`src/rtl/uart_rx_fifo.sv`:
```
// Oversampled UART receiver with 3-sample majority voting, feeding a first-word-fall-through
// FIFO that carries per-word parity/framing flags; also reports line breaks and FIFO overruns.
module uart_rx_fifo #(
    parameter int CLOCK_FREQ = 50_000_000,
    parameter int BAUD       = 115200,
    parameter int DATA_BITS  = 8,
    parameter int PARITY     = 0,
    parameter int STOP_BITS  = 1,
    parameter int OVERSAMPLE = 16,
    parameter int FIFO_DEPTH = 16
) (
    input  logic                        clk,
    input  logic                        rst,
    input  logic                        rx,
    output logic [DATA_BITS-1:0]        m_data,
    output logic                        m_parity_err,
    output logic                        m_frame_err,
    output logic                        m_valid,
    input  logic                        m_ready,
    output logic [$clog2(FIFO_DEPTH):0] fifo_count,
    output logic                        overrun,
    output logic                        break_det,
    output logic                        busy
);
    localparam int TICK_DIV = CLOCK_FREQ / (BAUD * OVERSAMPLE);
    localparam int DIV_W    = (TICK_DIV > 1) ? $clog2(TICK_DIV) : 1;
    localparam int SMP_W    = $clog2(OVERSAMPLE);
    localparam int AW       = $clog2(FIFO_DEPTH);
    localparam int CW       = AW + 1;
    localparam int WW       = DATA_BITS + 2;

    localparam logic [DIV_W-1:0] DIV_LAST = DIV_W'(TICK_DIV - 1);
    localparam logic [SMP_W-1:0] SMP_A    = SMP_W'(OVERSAMPLE / 2 - 1);
    localparam logic [SMP_W-1:0] SMP_B    = SMP_W'(OVERSAMPLE / 2);
    localparam logic [SMP_W-1:0] SMP_DEC  = SMP_W'(OVERSAMPLE / 2 + 1);
    localparam logic [SMP_W-1:0] SMP_END  = SMP_W'(OVERSAMPLE - 1);
    localparam logic [CW-1:0]    DEPTH_L  = CW'(FIFO_DEPTH);

    if (TICK_DIV < 2) begin : g_bad_tick
        $error("uart_rx_fifo: CLOCK_FREQ/(BAUD*OVERSAMPLE) must be at least 2");
    end
    if (DATA_BITS < 5 || DATA_BITS > 9 || PARITY < 0 || PARITY > 2 || STOP_BITS < 1 ||
        STOP_BITS > 2 || OVERSAMPLE < 8 || (OVERSAMPLE % 2) != 0 || FIFO_DEPTH < 2 ||
        (FIFO_DEPTH & (FIFO_DEPTH - 1)) != 0) begin : g_bad_param
        $error("uart_rx_fifo: parameter out of range");
    end

    typedef enum logic [2:0] {S_IDLE, S_START, S_DATA, S_PARITY, S_STOP, S_BREAK} state_t;

    // Sync flops reset high so a reset release never looks like a start edge.
    logic rx_m, rx_s;
    always_ff @(posedge clk or posedge rst) begin
        if (rst) begin
            rx_m <= 1'b1;
            rx_s <= 1'b1;
        end else begin
            rx_m <= rx;
            rx_s <= rx_m;
        end
    end

    logic [DIV_W-1:0] div_cnt;
    logic             tick;
    always_ff @(posedge clk or posedge rst) begin
        if (rst) begin
            div_cnt <= '0;
            tick    <= 1'b0;
        end else if (div_cnt == DIV_LAST) begin
            div_cnt <= '0;
            tick    <= 1'b1;
        end else begin
            div_cnt <= div_cnt + 1'b1;
            tick    <= 1'b0;
        end
    end

    state_t               state;
    logic [SMP_W-1:0]     smp_cnt;
    logic [3:0]           bit_cnt;
    logic                 smp_a, smp_b, par_bit, parity_err, frame_err;
    logic [DATA_BITS-1:0] shreg;
    logic                 vote, decide, bit_end, par_exp, is_break, last_stop, push;
    logic [WW-1:0]        push_word;

    assign vote      = (smp_a & smp_b) | (smp_a & rx_s) | (smp_b & rx_s);
    assign decide    = tick && smp_cnt == SMP_DEC;
    assign bit_end   = tick && smp_cnt == SMP_END;
    assign par_exp   = (PARITY == 1) ? ~^shreg : ^shreg;
    assign is_break  = bit_cnt == 4'd0 && !vote && shreg == '0 && (PARITY == 0 || !par_bit);
    assign last_stop = state == S_STOP && bit_cnt == 4'(STOP_BITS - 1);
    // Push lands on the same edge the FSM returns to IDLE so the next start edge is never missed.
    assign push      = decide && last_stop && !is_break;
    assign push_word = {frame_err | !vote, parity_err, shreg};

    always_ff @(posedge clk or posedge rst) begin
        if (rst) begin
            state      <= S_IDLE;
            smp_cnt    <= '0;
            bit_cnt    <= '0;
            smp_a      <= 1'b1;
            smp_b      <= 1'b1;
            shreg      <= '0;
            par_bit    <= 1'b0;
            parity_err <= 1'b0;
            frame_err  <= 1'b0;
            break_det  <= 1'b0;
            busy       <= 1'b0;
        end else begin
            break_det <= 1'b0;
            if (tick && state != S_IDLE) begin
                smp_cnt <= (smp_cnt == SMP_END) ? '0 : smp_cnt + 1'b1;
                if (smp_cnt == SMP_A) smp_a <= rx_s;
                if (smp_cnt == SMP_B) smp_b <= rx_s;
            end
            case (state)
                S_IDLE: if (tick && !rx_s) begin
                    state      <= S_START;
                    smp_cnt    <= '0;
                    parity_err <= 1'b0;
                    frame_err  <= 1'b0;
                    busy       <= 1'b1;
                end
                S_START: if (decide && vote) begin
                    state <= S_IDLE;
                    busy  <= 1'b0;
                end else if (bit_end) begin
                    state   <= S_DATA;
                    bit_cnt <= '0;
                end
                S_DATA: begin
                    if (decide) shreg <= {vote, shreg[DATA_BITS-1:1]};
                    if (bit_end) begin
                        bit_cnt <= bit_cnt + 1'b1;
                        if (bit_cnt == 4'(DATA_BITS - 1)) begin
                            state   <= (PARITY != 0) ? S_PARITY : S_STOP;
                            bit_cnt <= '0;
                        end
                    end
                end
                S_PARITY: begin
                    if (decide) begin
                        par_bit    <= vote;
                        parity_err <= vote != par_exp;
                    end
                    if (bit_end) state <= S_STOP;
                end
                S_STOP: begin
                    if (decide) begin
                        if (is_break) begin
                            state     <= S_BREAK;
                            break_det <= 1'b1;
                        end else if (last_stop) begin
                            state <= S_IDLE;
                            busy  <= 1'b0;
                        end else begin
                            frame_err <= frame_err | !vote;
                        end
                    end else if (bit_end) begin
                        bit_cnt <= bit_cnt + 1'b1;
                    end
                end
                S_BREAK: if (tick && rx_s) begin
                    state <= S_IDLE;
                    busy  <= 1'b0;
                end
                default: state <= S_IDLE;
            endcase
        end
    end

    logic [WW-1:0] mem [FIFO_DEPTH];
    logic [AW:0]   wr_ptr, rd_ptr;
    logic [WW-1:0] head;
    logic          full, pop, do_push;

    assign fifo_count   = wr_ptr - rd_ptr;
    assign m_valid      = wr_ptr != rd_ptr;
    assign full         = fifo_count == DEPTH_L;
    assign pop          = m_valid && m_ready;
    assign do_push      = push && (!full || pop);
    assign head         = mem[rd_ptr[AW-1:0]];
    // Head is masked when empty so stale RAM contents never reach the consumer.
    assign m_data       = m_valid ? head[DATA_BITS-1:0] : '0;
    assign m_parity_err = m_valid & head[DATA_BITS];
    assign m_frame_err  = m_valid & head[DATA_BITS+1];

    always_ff @(posedge clk) begin
        if (do_push) mem[wr_ptr[AW-1:0]] <= push_word;
    end

    always_ff @(posedge clk or posedge rst) begin
        if (rst) begin
            wr_ptr  <= '0;
            rd_ptr  <= '0;
            overrun <= 1'b0;
        end else begin
            if (do_push) wr_ptr <= wr_ptr + 1'b1;
            if (pop) rd_ptr <= rd_ptr + 1'b1;
            overrun <= push && full && !pop;
        end
    end
endmodule

```
`config.mk`:
```
export PLATFORM = ihp-sg13g2
export DESIGN_NAME = uart_rx_fifo
export DESIGN_NICKNAME = d
export VERILOG_FILES = /design/src/rtl/uart_rx_fifo.sv
export SDC_FILE = /design/constraint.sdc
export NUM_CORES = 1
export LEC_CHECK = 0
export BUFFER_PORTS_ARGS = -buffer_cell sg13g2_buf_2
export CORE_UTILIZATION = 63
export DETAILED_ROUTE_END_ITERATION = 10
export HOLD_SLACK_MARGIN = 0.02
export PLACE_DENSITY_LB_ADDON = 0.1
export SYNTH_ARGS = -nofsm -noshare
export SYNTH_HDL_FRONTEND = slang
export SYNTH_SLANG_ARGS = --single-unit
```
`constraint.sdc`:
```
create_clock -name clk -period 2.7 [get_ports clk]
set_clock_uncertainty 0.05 [all_clocks]
set_input_delay 0.405 -clock clk [delete_from_list [all_inputs] [get_ports clk]]
set_output_delay 0.405 -clock clk [all_outputs]
set_load 0.01 [all_outputs]
```
# Yosys cells after proc, flatten, opt, wreduce, memory -nomap -nowiden
# Memories as Yosys holds them, arrays and structs flattened.
# Cells that the tools add are included.
# Widths: inputs -> output; s select.
[totals] input_bits=4 out_inout_bits=19 ramBits=160 wordCells=145 regBits=44 n_memories=1
[classes] muxes=44 bitwise=8 addsub=6 n_reduce_logical=38 n_eq_ne=31
[memory_table] name="mem" words=16 word_bits=10 read_ports=1 rd_clocked_by_memory_dff=0 write_ports=1 line_no="171" text="logic [WW-1:0] mem [FIFO_DEPTH];"
[ops] op="$mux 4" count=10
[ops] op="$mux 3" count=10
[ops] op="$ne 2x2->1 const B" count=15
[ops] op="$pmux 3 s6" count=1
[ops] op="$mux 1" count=17
[ops] op="$add 5x1->5 const B" count=3
[ops] op="$logic_and 1x1->1" count=15
[ops] op="$eq 4x4->1 const B" count=3
[ops] op="$pmux 4 s3" count=1
[ops] op="$eq 5x5->1 const B" count=2
[ops] op="$add 4x1->4 const B" count=2
[ops] op="$eq 4x3->1 const B" count=2
[ops] op="$logic_not 8->1" count=1
[ops] op="$mux 8" count=1
[ops] op="$reduce_and 8->1" count=1
[ops] op="$reduce_xor 8->1" count=1
[ops] op="$reduce_and 7->1" count=1
[ops] op="$eq 3x2->1 const B" count=2
[ops] op="$eq 3x3->1 const B" count=2
[ops] op="$ne 3x3->1 const B" count=2
[ops] op="$reduce_and 2->1" count=3
[ops] op="$reduce_and 6->1" count=1
[ops] op="$reduce_bool 3->1" count=2
[ops] op="$and 1x1->1" count=5
[ops] op="16 further kinds" count=24

# Logic depth before layout (Yosys ltp)
# Gate-level depths: netlist of run 1.
[logic_depth] word_depth=11 depth_mapped=11 ltp_nobuf=7

# Worst setup path after synthesis of run 1
# Ideal clock, no wire load.
[synth_path] path_type="register to output" start="reg rd_ptr[0]" end="out m_data[0]" slack_ns=1.052 required_time_ns=2.245 path_stages_with_launch=6 arrival_ns=1.193 n_path_buf=2 cell_sequence="dfrbpq_1 -> buf_8 -> buf_1 -> mux4_1 -> mux4_1 -> and2_1"
[synth_via] elab_chain_len=2 elab_cells_between_ends=3 classes_between="eq/ne (1); mux (1); memory (1)"
[synth_rtl] element="start: declaration" line_no="172" text="logic [AW:0] wr_ptr, rd_ptr;"
[synth_rtl] element="start signal: assignment" line_no="198" text="if (pop) rd_ptr <= rd_ptr + 1'b1;"
[synth_rtl] element="$mem_v2 16x10 / $ne 5x5->1 (equally long branches)"
[synth_rtl] element="$mux 8 (*)" line_no="183" text="assign m_data = m_valid ? head[DATA_BITS-1:0] : '0;"
[synth_rtl] element="end: declaration" line_no="15" text="output logic [DATA_BITS-1:0] m_data,"
# Mark *: on every way between the ends. The rest lies on a longest branch, timed or not.

# Worst setup path in the final report of run 1
[layout_path] start="reg rd_ptr[1]" end="out m_data[4]"
# The elaborated chain is that of the path after synthesis.

==> metrics.md, run 1 <==
| Metric | Value |
|---|---|
| Status | `complete, no violations` |
| Setup TNS Final | `0 ns` |
| Clock slew at reported path FFs | `0.03 ns` |
| Post-synthesis compound-gate area fraction | `0.02717` |
| Xor/xnor cell area share of the yosys netlist | `0.02318` |
| CP max stage cell | `dfrbpq_1` |
| RSZ-0062 raised after global routing | `no` |
| DP HPWL | `21360 um` |
| Initial core utilization | `0.6443` |
| Flops & latches, synth | `204` |
| Clock sinks | `204` |
| Taps Inserted | `0` |
| Global route overflow | `0` |
| Total track usage | `0.09018` |
| Largest stage delay on the critical path | `0.30 ns` |
| Crit share post-route | `0.9137` |
| Iteration-0 DRC Markers | `332` |
| Worst hold path type | `flop to flop` |
| Crit path buffers/inverters | `4` |
| Final hold vios | `0` |
| CTS tree | `built` |
| Metal3 Usage GRT | `0.1380` |
| CP required | `2.25 ns` |
| Share of post-route cells with drive strength above 1 | `0.06479` |
| Post-route DRC violation count | `0` |
| WL/cell | `29.50 um` |
| Vias per cell | `6.331` |
| CP Launch Point | `rd_ptr[1]$_DFFE_PP0P_` |
| Largest family of logic cells by synthesized area | `multiplexers` |
| Post-synthesis mux area share | `0.2738` |
| Crit-path max FO | `8` |
| Min-Delay Startpoint | `rx_m$_DFF_PP1_` |
| Pre-Repair DR Iteration Count | `5` |
| Sequential share of the synthesized area | `0.5504` |
| Root buffer cell | `buf_8` |
| GR Layer Usage Metal2 | `0.2321` |
| FP Rows | `44` |
| Cell Area, Placed | `0.01922 sq mm` |
| Crit path kind | `flop to output pin` |
| Core area | `0.02818 sq mm` |
| Post-CTS Setup Bufs | `0` |
| Synth cell types | `33` |
| Average size of a mapped cell | `24.41 sq um` |
| MaxCap Viol Count | `0` |
| Nets | `960` |
| First-pass GRT wire length | `44500 um` |
| Pins over their fanout limit | `0` |
| Max IR drop VDD | `0.003500 V` |
| Slew Limit Fails | `0` |
| Initial antenna violation count | `0` |
| Chip height | `204.8 um` |
| Tmin final | `2.467 ns` |
| Design Power | `6.664 mW` |
| P&R area growth vs syn | `13.55%` |
| Area of the die | `0.04193 sq mm` |
| Detailed Route WL | `28230 um` |
| Placer Congestion | `0.4808` |
| Simple-gate share of the synthesized area | `0.07234` |
| Register area | `0.009994 sq mm` |
| Final-report setup violation count | `0` |
| Final instance area | `0.02062 sq mm` |
| Commonest non-fill, non-tap cell in the layout | `dfrbpq_1` |
| Total CTS buffers | `31` |
| Fmax | `405.4 MHz` |
| Metal4 usage | `0.0007420` |
| Vias | `6059` |
| Most frequent cells in the layout | `dfrbpq_1, mux2_1, tiehi` |
| Filler cell count | `1124` |
| H-tree depth | `2` |
| YS warnings | `1` |
| Mapped Area | `0.01816 sq mm` |
| Synthesized instance count | `744` |
| Worst Tran Pin Value | `0.4100 ns` |
| Vias in the first global route | `6428` |
| # resized after CTS | `0` |
| Crit-path cells | `buf_1, buf_1, buf_1, mux4_1, mux4_1, and2_1, buf_2` |
| Crit path DAT | `2.01 ns` |
| Port bufs | `22` |
| Post-CTS Hold Buffers | `0` |
| CP top delay family | `buffers and inverters` |
| Place WS | `0.4411 ns` |
| Worst setup EP type | `output pin` |
| Antenna Cells | `0` |
| Critical Path Start Type | `flop` |
| Post-DRT Antenna Nets | `0` |
| Largest net degree at the start of global routing | `9` |
| Max Root-Sink Buffers | `3` |
| Max_slew headroom | `0.8365` |
| Later-pin clock latency in the skew report | `0.30 ns` |
| Pwr dens | `323.2 mW/mm^2` |
| Die width | `204.8 um` |
| Final worst slack | `0.2331 ns` |
| Multi-input gate area | `0.007200 sq mm` |
| Gr busiest metal | `Metal2` |
| Pleak | `609.7 nW` |
| Top Ports | `23` |
| Most used cell, CP | `buf_1` |
| Reg2reg start | `wr_ptr[0]$_DFFE_PP0P_` |
-- final cells by class --
cell class	count	share of cell area
clock buffer	33	0.06732
clock inverter	1	0.0005280
inverter	19	0.005104
multi-input combinational	441	0.3492
sequential	204	0.4847
tie	160	0.05632
timing repair buffer	99	0.03687
-- kinds of logic after synthesis --
logic type / count (synthesis)
other cells: 1
mux: 219
compound gates: 49
simple gates: 144
flops: 204
xor+xnor: 29
buf+inv: 98
-- through the flow --
stage	std cells	hold slack (ns)	util
6_report	957	0.1455	0.7317
5_1_grt	957	0.1487	0.7317
4_1_cts	957	0.1494	0.7317
3_5_place_dp	923	0.1430	0.6820
3_3_place_gp	923	0.1406	0.6820
2_1_floorplan	903	0.1336	-
-- state kept, by name, indices dropped and copies added, names as in the netlist, 3 cells and up --
signal / cells
rd_ptr: 5
mem: 160
div_cnt: 5
wr_ptr: 5
smp_cnt: 4
shreg: 8
state: 3
bit_cnt: 4
-- worst register-to-register path, stage delays in order (launching register included) --
cell and delay [ns]:
dfrbpq_1 0.23, nand2b_2 0.15, o21ai_1 0.18, a221oi_1 0.14, or3_1 0.17, nand3_1 0.08
buf_1 0.18, buf_1 0.19, nand4_1 0.32, buf_1 0.30, mux2_1 0.20
-- report_power, final --
group	internal, mW	switching, mW	total, mW
Clock	1.64	0.854	2.49
Combinational	0.0160	0.0632	0.0793
Sequential	4.09	0.00297	4.09
Total	5.74	0.921	6.66
-- per-layer routing --
layer	share of wire	routed length, um
Metal2	0.55	15550
Metal3	0.42	11990
Metal4	0.024	672
Metal5	0.00053	15
-- cells in the mapped netlist --
cell,number,share of area
or2_1,2,0.0010
nand3_1,17,0.0085
and2_1,14,0.0070
o21ai_1,21,0.010
and3_2,1,0.00070
nor4_1,6,0.0036
nand2_1,29,0.012
dfrbpq_1,204,0.55
inv_1,18,0.0054
mux2_1,169,0.17
nand2b_1,10,0.0050
buf_4,14,0.011
or3_1,2,0.0014
and4_1,5,0.0040
xor2_1,5,0.0040
inv_2,1,0.00040
xnor2_1,24,0.019
buf_2,8,0.0040
tiehi,1,0.00040
nor4_2,1,0.0012
a21o_1,3,0.0021
mux4_1,50,0.10
buf_1,47,0.019
nor2b_1,8,0.0040
nor2_1,21,0.0084
nand2_2,1,0.00060
nor3_1,10,0.0050
a221oi_1,5,0.0040
nand4_1,16,0.0096
a21oi_1,14,0.0070
nand2b_2,1,0.00080
buf_8,10,0.013
a22oi_1,6,0.0036
-- path summary, 6_finish.rpt --
check / end / slack [ns] / cells past startpoint
max reg2reg: mem[1][1]$_DFFE_PP_ / 0.40 / 10
max in group asynchronous: rd_ptr[1]$_DFFE_PP0P_ / 1.68 / 4
min: rx_s$_DFF_PP1_ / 0.15 / 0
min reg2reg: rx_s$_DFF_PP1_ / 0.15 / 0
min in group asynchronous: bit_cnt[1]$_DFFE_PP0P_ / 0.39 / 2
max: m_data[4] / 0.23 / 7
(Power assumes the default switching activity.)
==> run 2, diff against run 1 <==
--- a/config.mk
+++ b/config.mk
@@ -6,10 +6,11 @@
 export NUM_CORES = 1
 export LEC_CHECK = 0
 export BUFFER_PORTS_ARGS = -buffer_cell sg13g2_buf_2
+export CORE_MARGIN = 20
 export CORE_UTILIZATION = 63
 export DETAILED_ROUTE_END_ITERATION = 10
 export HOLD_SLACK_MARGIN = 0.02
-export PLACE_DENSITY_LB_ADDON = 0.1
+export PLACE_DENSITY_LB_ADDON = 0.2
 export SYNTH_ARGS = -nofsm -noshare
 export SYNTH_HDL_FRONTEND = slang
 export SYNTH_SLANG_ARGS = --single-unit
==> metrics.md, run 2 (synthesis gave the netlist of run 1 again) <==
| Metric | Value |
|---|---|
| Iteration-0 DRC Markers | `314` |
| Global route overflow | `0` |
| Vias in the first global route | `6478` |
| Nets | `960` |
| Final-report setup violation count | `0` |
| Crit path kind | `flop to output pin` |
| Metal3 WL | `12020 um` |
| H-tree depth | `2` |
| Filler cell count | `1104` |
| # resized after CTS | `0` |
| Max reg flops | `160` |
| DP HPWL | `21610 um` |
| Worst hold path type | `flop to flop` |
| Comb pwr share | `0.012` |
| Vias per cell | `6.335` |
| Setup TNS Final | `0 ns` |
| Pins over their fanout limit | `0` |
| Hold Path Stages | `0` |
| Sw Share | `0.1394` |
| Core area | `0.02818 sq mm` |
| Max Root-Sink Buffers | `3` |
| Final worst slack | `0.2984 ns` |
| CP required | `2.25 ns` |
| Area of the die | `0.04401 sq mm` |
| Commonest non-fill, non-tap cell in the layout | `dfrbpq_1` |
| WL/cell | `30.29 um` |
| Pleak | `612.4 nW` |
| CP Launch Point | `rd_ptr[0]$_DFFE_PP0P_` |
| Largest net degree at the start of global routing | `9` |
| R2R cell count | `8` |
| Placer Congestion | `0.4793` |
| R2R setup slack | `0.48 ns` |
| Post-DRT Antenna Nets | `0` |
| Clock slew at reported path FFs | `0.02 ns` |
| FP Rows | `44` |
| Chip height | `209.8 um` |
| Later-pin clock latency in the skew report | `0.30 ns` |
| Min-Delay Startpoint | `rx_m$_DFF_PP1_` |
| Crit-path max FO | `8` |
| Pwr dens | `323.6 mW/mm^2` |
| Pre-Repair DR Iteration Count | `4` |
| First-pass GRT wire length | `45940 um` |
| Worst setup EP type | `output pin` |
| Crit path DAT | `1.95 ns` |
| MaxCap Viol Count | `0` |
| Antenna Cells | `0` |
| Max IR drop VDD | `0.01036 V` |
| Design Power | `6.674 mW` |
| Critical Path Start Type | `flop` |
| Post-CTS Hold Buffers | `0` |
| Metal2 wire length | `16370 um` |
| Crit share post-route | `0.8895` |
| Most frequent cells in the layout | `dfrbpq_1, mux2_1, tiehi` |
| Port bufs | `22` |
| Total CTS buffers | `31` |
| Slew Limit Fails | `0` |
| Max_slew headroom | `0.8277` |
| Total track usage | `0.08801` |
| Share of post-route cells with drive strength above 1 | `0.06583` |
| Int Power | `5.743 mW` |
| Tmin final | `2.402 ns` |
| Worst Hold Margin | `0.1458 ns` |
| Root buffer cell | `buf_8` |
| CTS tree | `built` |
| Detailed Route WL | `28990 um` |
| Initial antenna violation count | `0` |
| Initial core utilization | `0.6443` |
| Top Ports | `23` |
| Post-CTS Setup Bufs | `0` |
| Final hold vios | `0` |
| Clock sinks | `204` |
| RSZ-0062 raised after global routing | `no` |
| Vias | `6063` |
| Status | `complete, no violations` |
| Worst Tran Pin Value | `0.4320 ns` |
| NetSw | `930.3 uW` |
| Die width | `209.8 um` |
| Post-route DRC violation count | `0` |
| Place WS | `0.5152 ns` |
| Taps Inserted | `0` |
| Reg2reg start | `smp_cnt[0]$_DFF_PP0_` |
| Metal4 routed WL | `606 um` |
| Clock share of power | `0.374` |
| P&R area growth vs syn | `13.59%` |
| Seq pwr share | `0.614` |
| Fmax | `416.4 MHz` |
-- run 2: cell type report --
| class | count | area, sq um | share of cell area |
|---|---|---|---|
| clock buffers | 33 | 1388 | 0.06729 |
| clock inverters | 1 | 10.89 | 0.0005278 |
| flip-flops and latches | 204 | 9994 | 0.4845 |
| multi-input cells | 441 | 7200 | 0.3491 |
| repair buffers | 99 | 767.5 | 0.03721 |
| inverters | 19 | 105.2 | 0.005102 |
| tie cells | 160 | 1161 | 0.05630 |
-- run 2: layer usage --
layer	track usage	vias to the layer above	part of all wire
Metal5	0	-	0
Metal4	0.001005	0	0.021
Metal3	0.1306	108	0.41
Metal2	0.2321	2808	0.56
Metal1	-	3147	-
-- run 2: final timing paths --
kind	end
worst max-delay path	m_data[5]
worst min-delay path	rx_s$_DFF_PP1_
worst max register to register	mem[5][2]$_DFFE_PP_
worst min register to register	rx_s$_DFF_PP1_
max in group asynchronous	wr_ptr[3]$_DFFE_PP0P_
min in group asynchronous	rx_s$_DFF_PP1_
-- run 2: power by group through the flow --
stage / clock [mW] / combinational [mW] / sequential, mW
6_report: 2.50 / 0.0809 / 4.10
5_1_grt: 2.63 / 0.0907 / 4.09
4_1_cts: 2.51 / 0.0742 / 4.09
3_5_place_dp: 0 / 0.0738 / 4.13
3_3_place_gp: 0 / 0.0712 / 4.13
2_1_floorplan: 0 / 0.0633 / 4.13
-- run 2: through the flow --
stage	utilization	cell area [sq um]	std cells
floorplan	-	19310	903
global placement	0.6823	19230	923
detailed placement	0.6823	19230	923
CTS	0.7319	20630	957
global route	0.7319	20630	957
finish	0.7319	20630	957
-- run 2: worst max-delay path: stages, from the launching register on --
cell and delay (ns):
dfrbpq_1 0.32, buf_1 0.31, buf_1 0.31, mux4_1 0.31
mux4_1 0.22, and2_1 0.09, buf_2 0.08
==> run 3, diff against run 2 <==
--- a/config.mk
+++ b/config.mk
@@ -7,9 +7,10 @@
 export LEC_CHECK = 0
 export BUFFER_PORTS_ARGS = -buffer_cell sg13g2_buf_2
 export CORE_MARGIN = 20
-export CORE_UTILIZATION = 63
+export CORE_UTILIZATION = 50
 export DETAILED_ROUTE_END_ITERATION = 10
 export HOLD_SLACK_MARGIN = 0.02
+export MAX_ROUTING_LAYER = Metal4
 export PLACE_DENSITY_LB_ADDON = 0.2
 export SYNTH_ARGS = -nofsm -noshare
 export SYNTH_HDL_FRONTEND = slang
==> metrics.md, run 3 (synthesis gave the netlist of run 1 again) <==
| Metric | Value |
|---|---|
| Status | `complete, no violations` |
| Global route overflow | `0` |
| CP required | `2.25 ns` |
| CTS tree | `built` |
| CP max stage cell | `buf_1` |
| Final-report setup violation count | `0` |
| Crit-path max FO | `8` |
| Worst Tran Pin Value | `0.4673 ns` |
| R2R setup slack | `0.41 ns` |
| Iteration-0 DRC Markers | `258` |
| Crit path kind | `flop to output pin` |
| Comb pwr share | `0.012` |
| Largest net degree at the start of global routing | `9` |
| NetSw | `938.7 uW` |
| Min-Delay Startpoint | `rx_m$_DFF_PP1_` |
| Pwr dens | `324.6 mW/mm^2` |
| Clock slew at reported path FFs | `0.03 ns` |
| Initial antenna violation count | `0` |
| Root buffer cell | `buf_8` |
| Taps Inserted | `0` |
| Later-pin clock latency in the skew report | `0.30 ns` |
| Vias per cell | `6.333` |
| Slew Limit Fails | `0` |
| P&R area growth vs syn | `13.39%` |
| Worst hold path type | `flop to flop` |
| Multi-input gate area | `0.007200 sq mm` |
| Total CTS buffers | `31` |
| Crit. path cell count | `6` |
| Crit-path cells | `buf_1, buf_1, mux4_1, mux4_1, and2_1, buf_2` |
| RSZ-0062 raised after global routing | `no` |
| Cell Area, Placed | `0.01919 sq mm` |
| Post-CTS Setup Bufs | `0` |
| Nets | `956` |
| Detailed Route WL | `28410 um` |
| Post-route DRC violation count | `0` |
| Post-DRT Antenna Nets | `0` |
| Crit share post-route | `0.9044` |
| Max IR drop VDD | `0.003592 V` |
| Vias in the first global route | `6555` |
| Worst setup EP type | `output pin` |
| Pins over their fanout limit | `0` |
| Filler cell count | `1708` |
| Reg2reg start | `tick$_DFF_PP0_` |
| Layout Cells excl Fill | `953` |
| Top Ports | `23` |
| MaxCap Viol Count | `0` |
| Crit path DAT | `1.99 ns` |
| Core area | `0.03521 sq mm` |
| Antenna Cells | `0` |
| Final instance area | `0.02059 sq mm` |
| Hold Path Stages | `0` |
| R2R cell count | `8` |
| Vias | `6035` |
| Inst Count DP | `919` |
| Register area | `0.009994 sq mm` |
| Share of post-route cells with drive strength above 1 | `0.06506` |
| Setup TNS Final | `0 ns` |
| Sw Share | `0.1405` |
| Seq pwr share | `0.613` |
| FP Rows | `49` |
| Critical Path Start Type | `flop` |
| Most frequent cells in the layout | `dfrbpq_1, mux2_1, tiehi` |
| Fmax | `409.5 MHz` |
| Pleak | `1045 nW` |
| H-tree depth | `2` |
| Max reg flops | `160` |
| First-pass GRT wire length | `45450 um` |
| Clock sinks | `204` |
| # resized after CTS | `0` |
| WL/cell | `29.81 um` |
| DP HPWL | `21210 um` |
| Pre-Repair DR Iteration Count | `4` |
| Final hold vios | `0` |
| Hold endpoint | `rx_s$_DFF_PP1_` |
| Initial core utilization | `0.5158` |
| Commonest non-fill, non-tap cell in the layout | `dfrbpq_1` |
| Clock share of power | `0.375` |
| Final Util | `0.5848` |
| Total track usage | `0.09841` |
| CP top delay family | `buffers and inverters` |
| Post-CTS Hold Buffers | `0` |
| Tmin final | `2.442 ns` |
| RR Endpoint | `mem[15][6]$_DFFE_PP_` |
| Chip height | `230.6 um` |
| Die width | `230.6 um` |
| Placer Congestion | `0.5763` |
| Max_slew headroom | `0.8136` |
| Max Root-Sink Buffers | `3` |
| Crit path buffers/inverters | `3` |
| Largest stage delay on the critical path | `0.40 ns` |
| Int Power | `5.743 mW` |
| Port bufs | `22` |
| Area of the die | `0.05316 sq mm` |
-- run 3: area by class of cell --
type / count / area share
repair buffers: 95 / 0.03551
flip-flops and latches: 204 / 0.4854
clock buffers: 33 / 0.06741
clock inverters: 1 / 0.0005287
inverters: 19 / 0.005111
tie cells: 160 / 0.05640
multi-input cells: 441 / 0.3497
-- run 3: layer usage --
metal   vias to the layer above  wire (um)  GRT usage  share of wire
Metal5                        -          0          -              0
Metal3                      112      12380     0.1107           0.44
Metal1                     3149          -          -              -
Metal4                        0        463          0          0.016
Metal2                     2774      15560     0.1810           0.55
-- run 3: worst max path at each step --
stage                                     start             endpoint
after floorplan           rd_ptr[0]$_DFFE_PP0P_            m_data[0]
after global placement    wr_ptr[0]$_DFFE_PP0P_  mem[0][4]$_DFFE_PP_
after detailed placement         tick$_DFF_PP0_  mem[9][2]$_DFFE_PP_
after CTS                 rd_ptr[0]$_DFFE_PP0P_            m_data[4]
after global routing      rd_ptr[0]$_DFFE_PP0P_            m_data[4]
final                     rd_ptr[0]$_DFFE_PP0P_            m_data[4]
-- run 3: stage by stage --
stage               total power, mW  hold slack, ns  setup WS [ns]
global route                  6.828          0.1268         0.1265
floorplan                     4.190          0.1336          1.052
global placement              4.200          0.1358         0.5289
finish                        6.683          0.1417         0.2581
detailed placement            4.202          0.1345         0.4405
CTS                           6.706          0.1422         0.2210
-- run 3: power by group through the flow --
stage / combinational (mW) / sequential [mW] / clock, mW
after floorplan: 0.0633 / 4.13 / 0
after global routing: 0.0901 / 4.09 / 2.65
final: 0.0801 / 4.09 / 2.51
after global placement: 0.0718 / 4.13 / 0
after CTS: 0.0748 / 4.09 / 2.54
after detailed placement: 0.0742 / 4.13 / 0
-- run 3: worst register-to-register path, stage by stage (launching register included) --
cell and delay, ns:
dfrbpq_1 0.25, inv_1 0.08, nor3_1 0.16, nand2b_1 0.20
nor3_1 0.43, buf_1 0.24, and4_1 0.24, buf_1 0.28
mux2_1 0.23
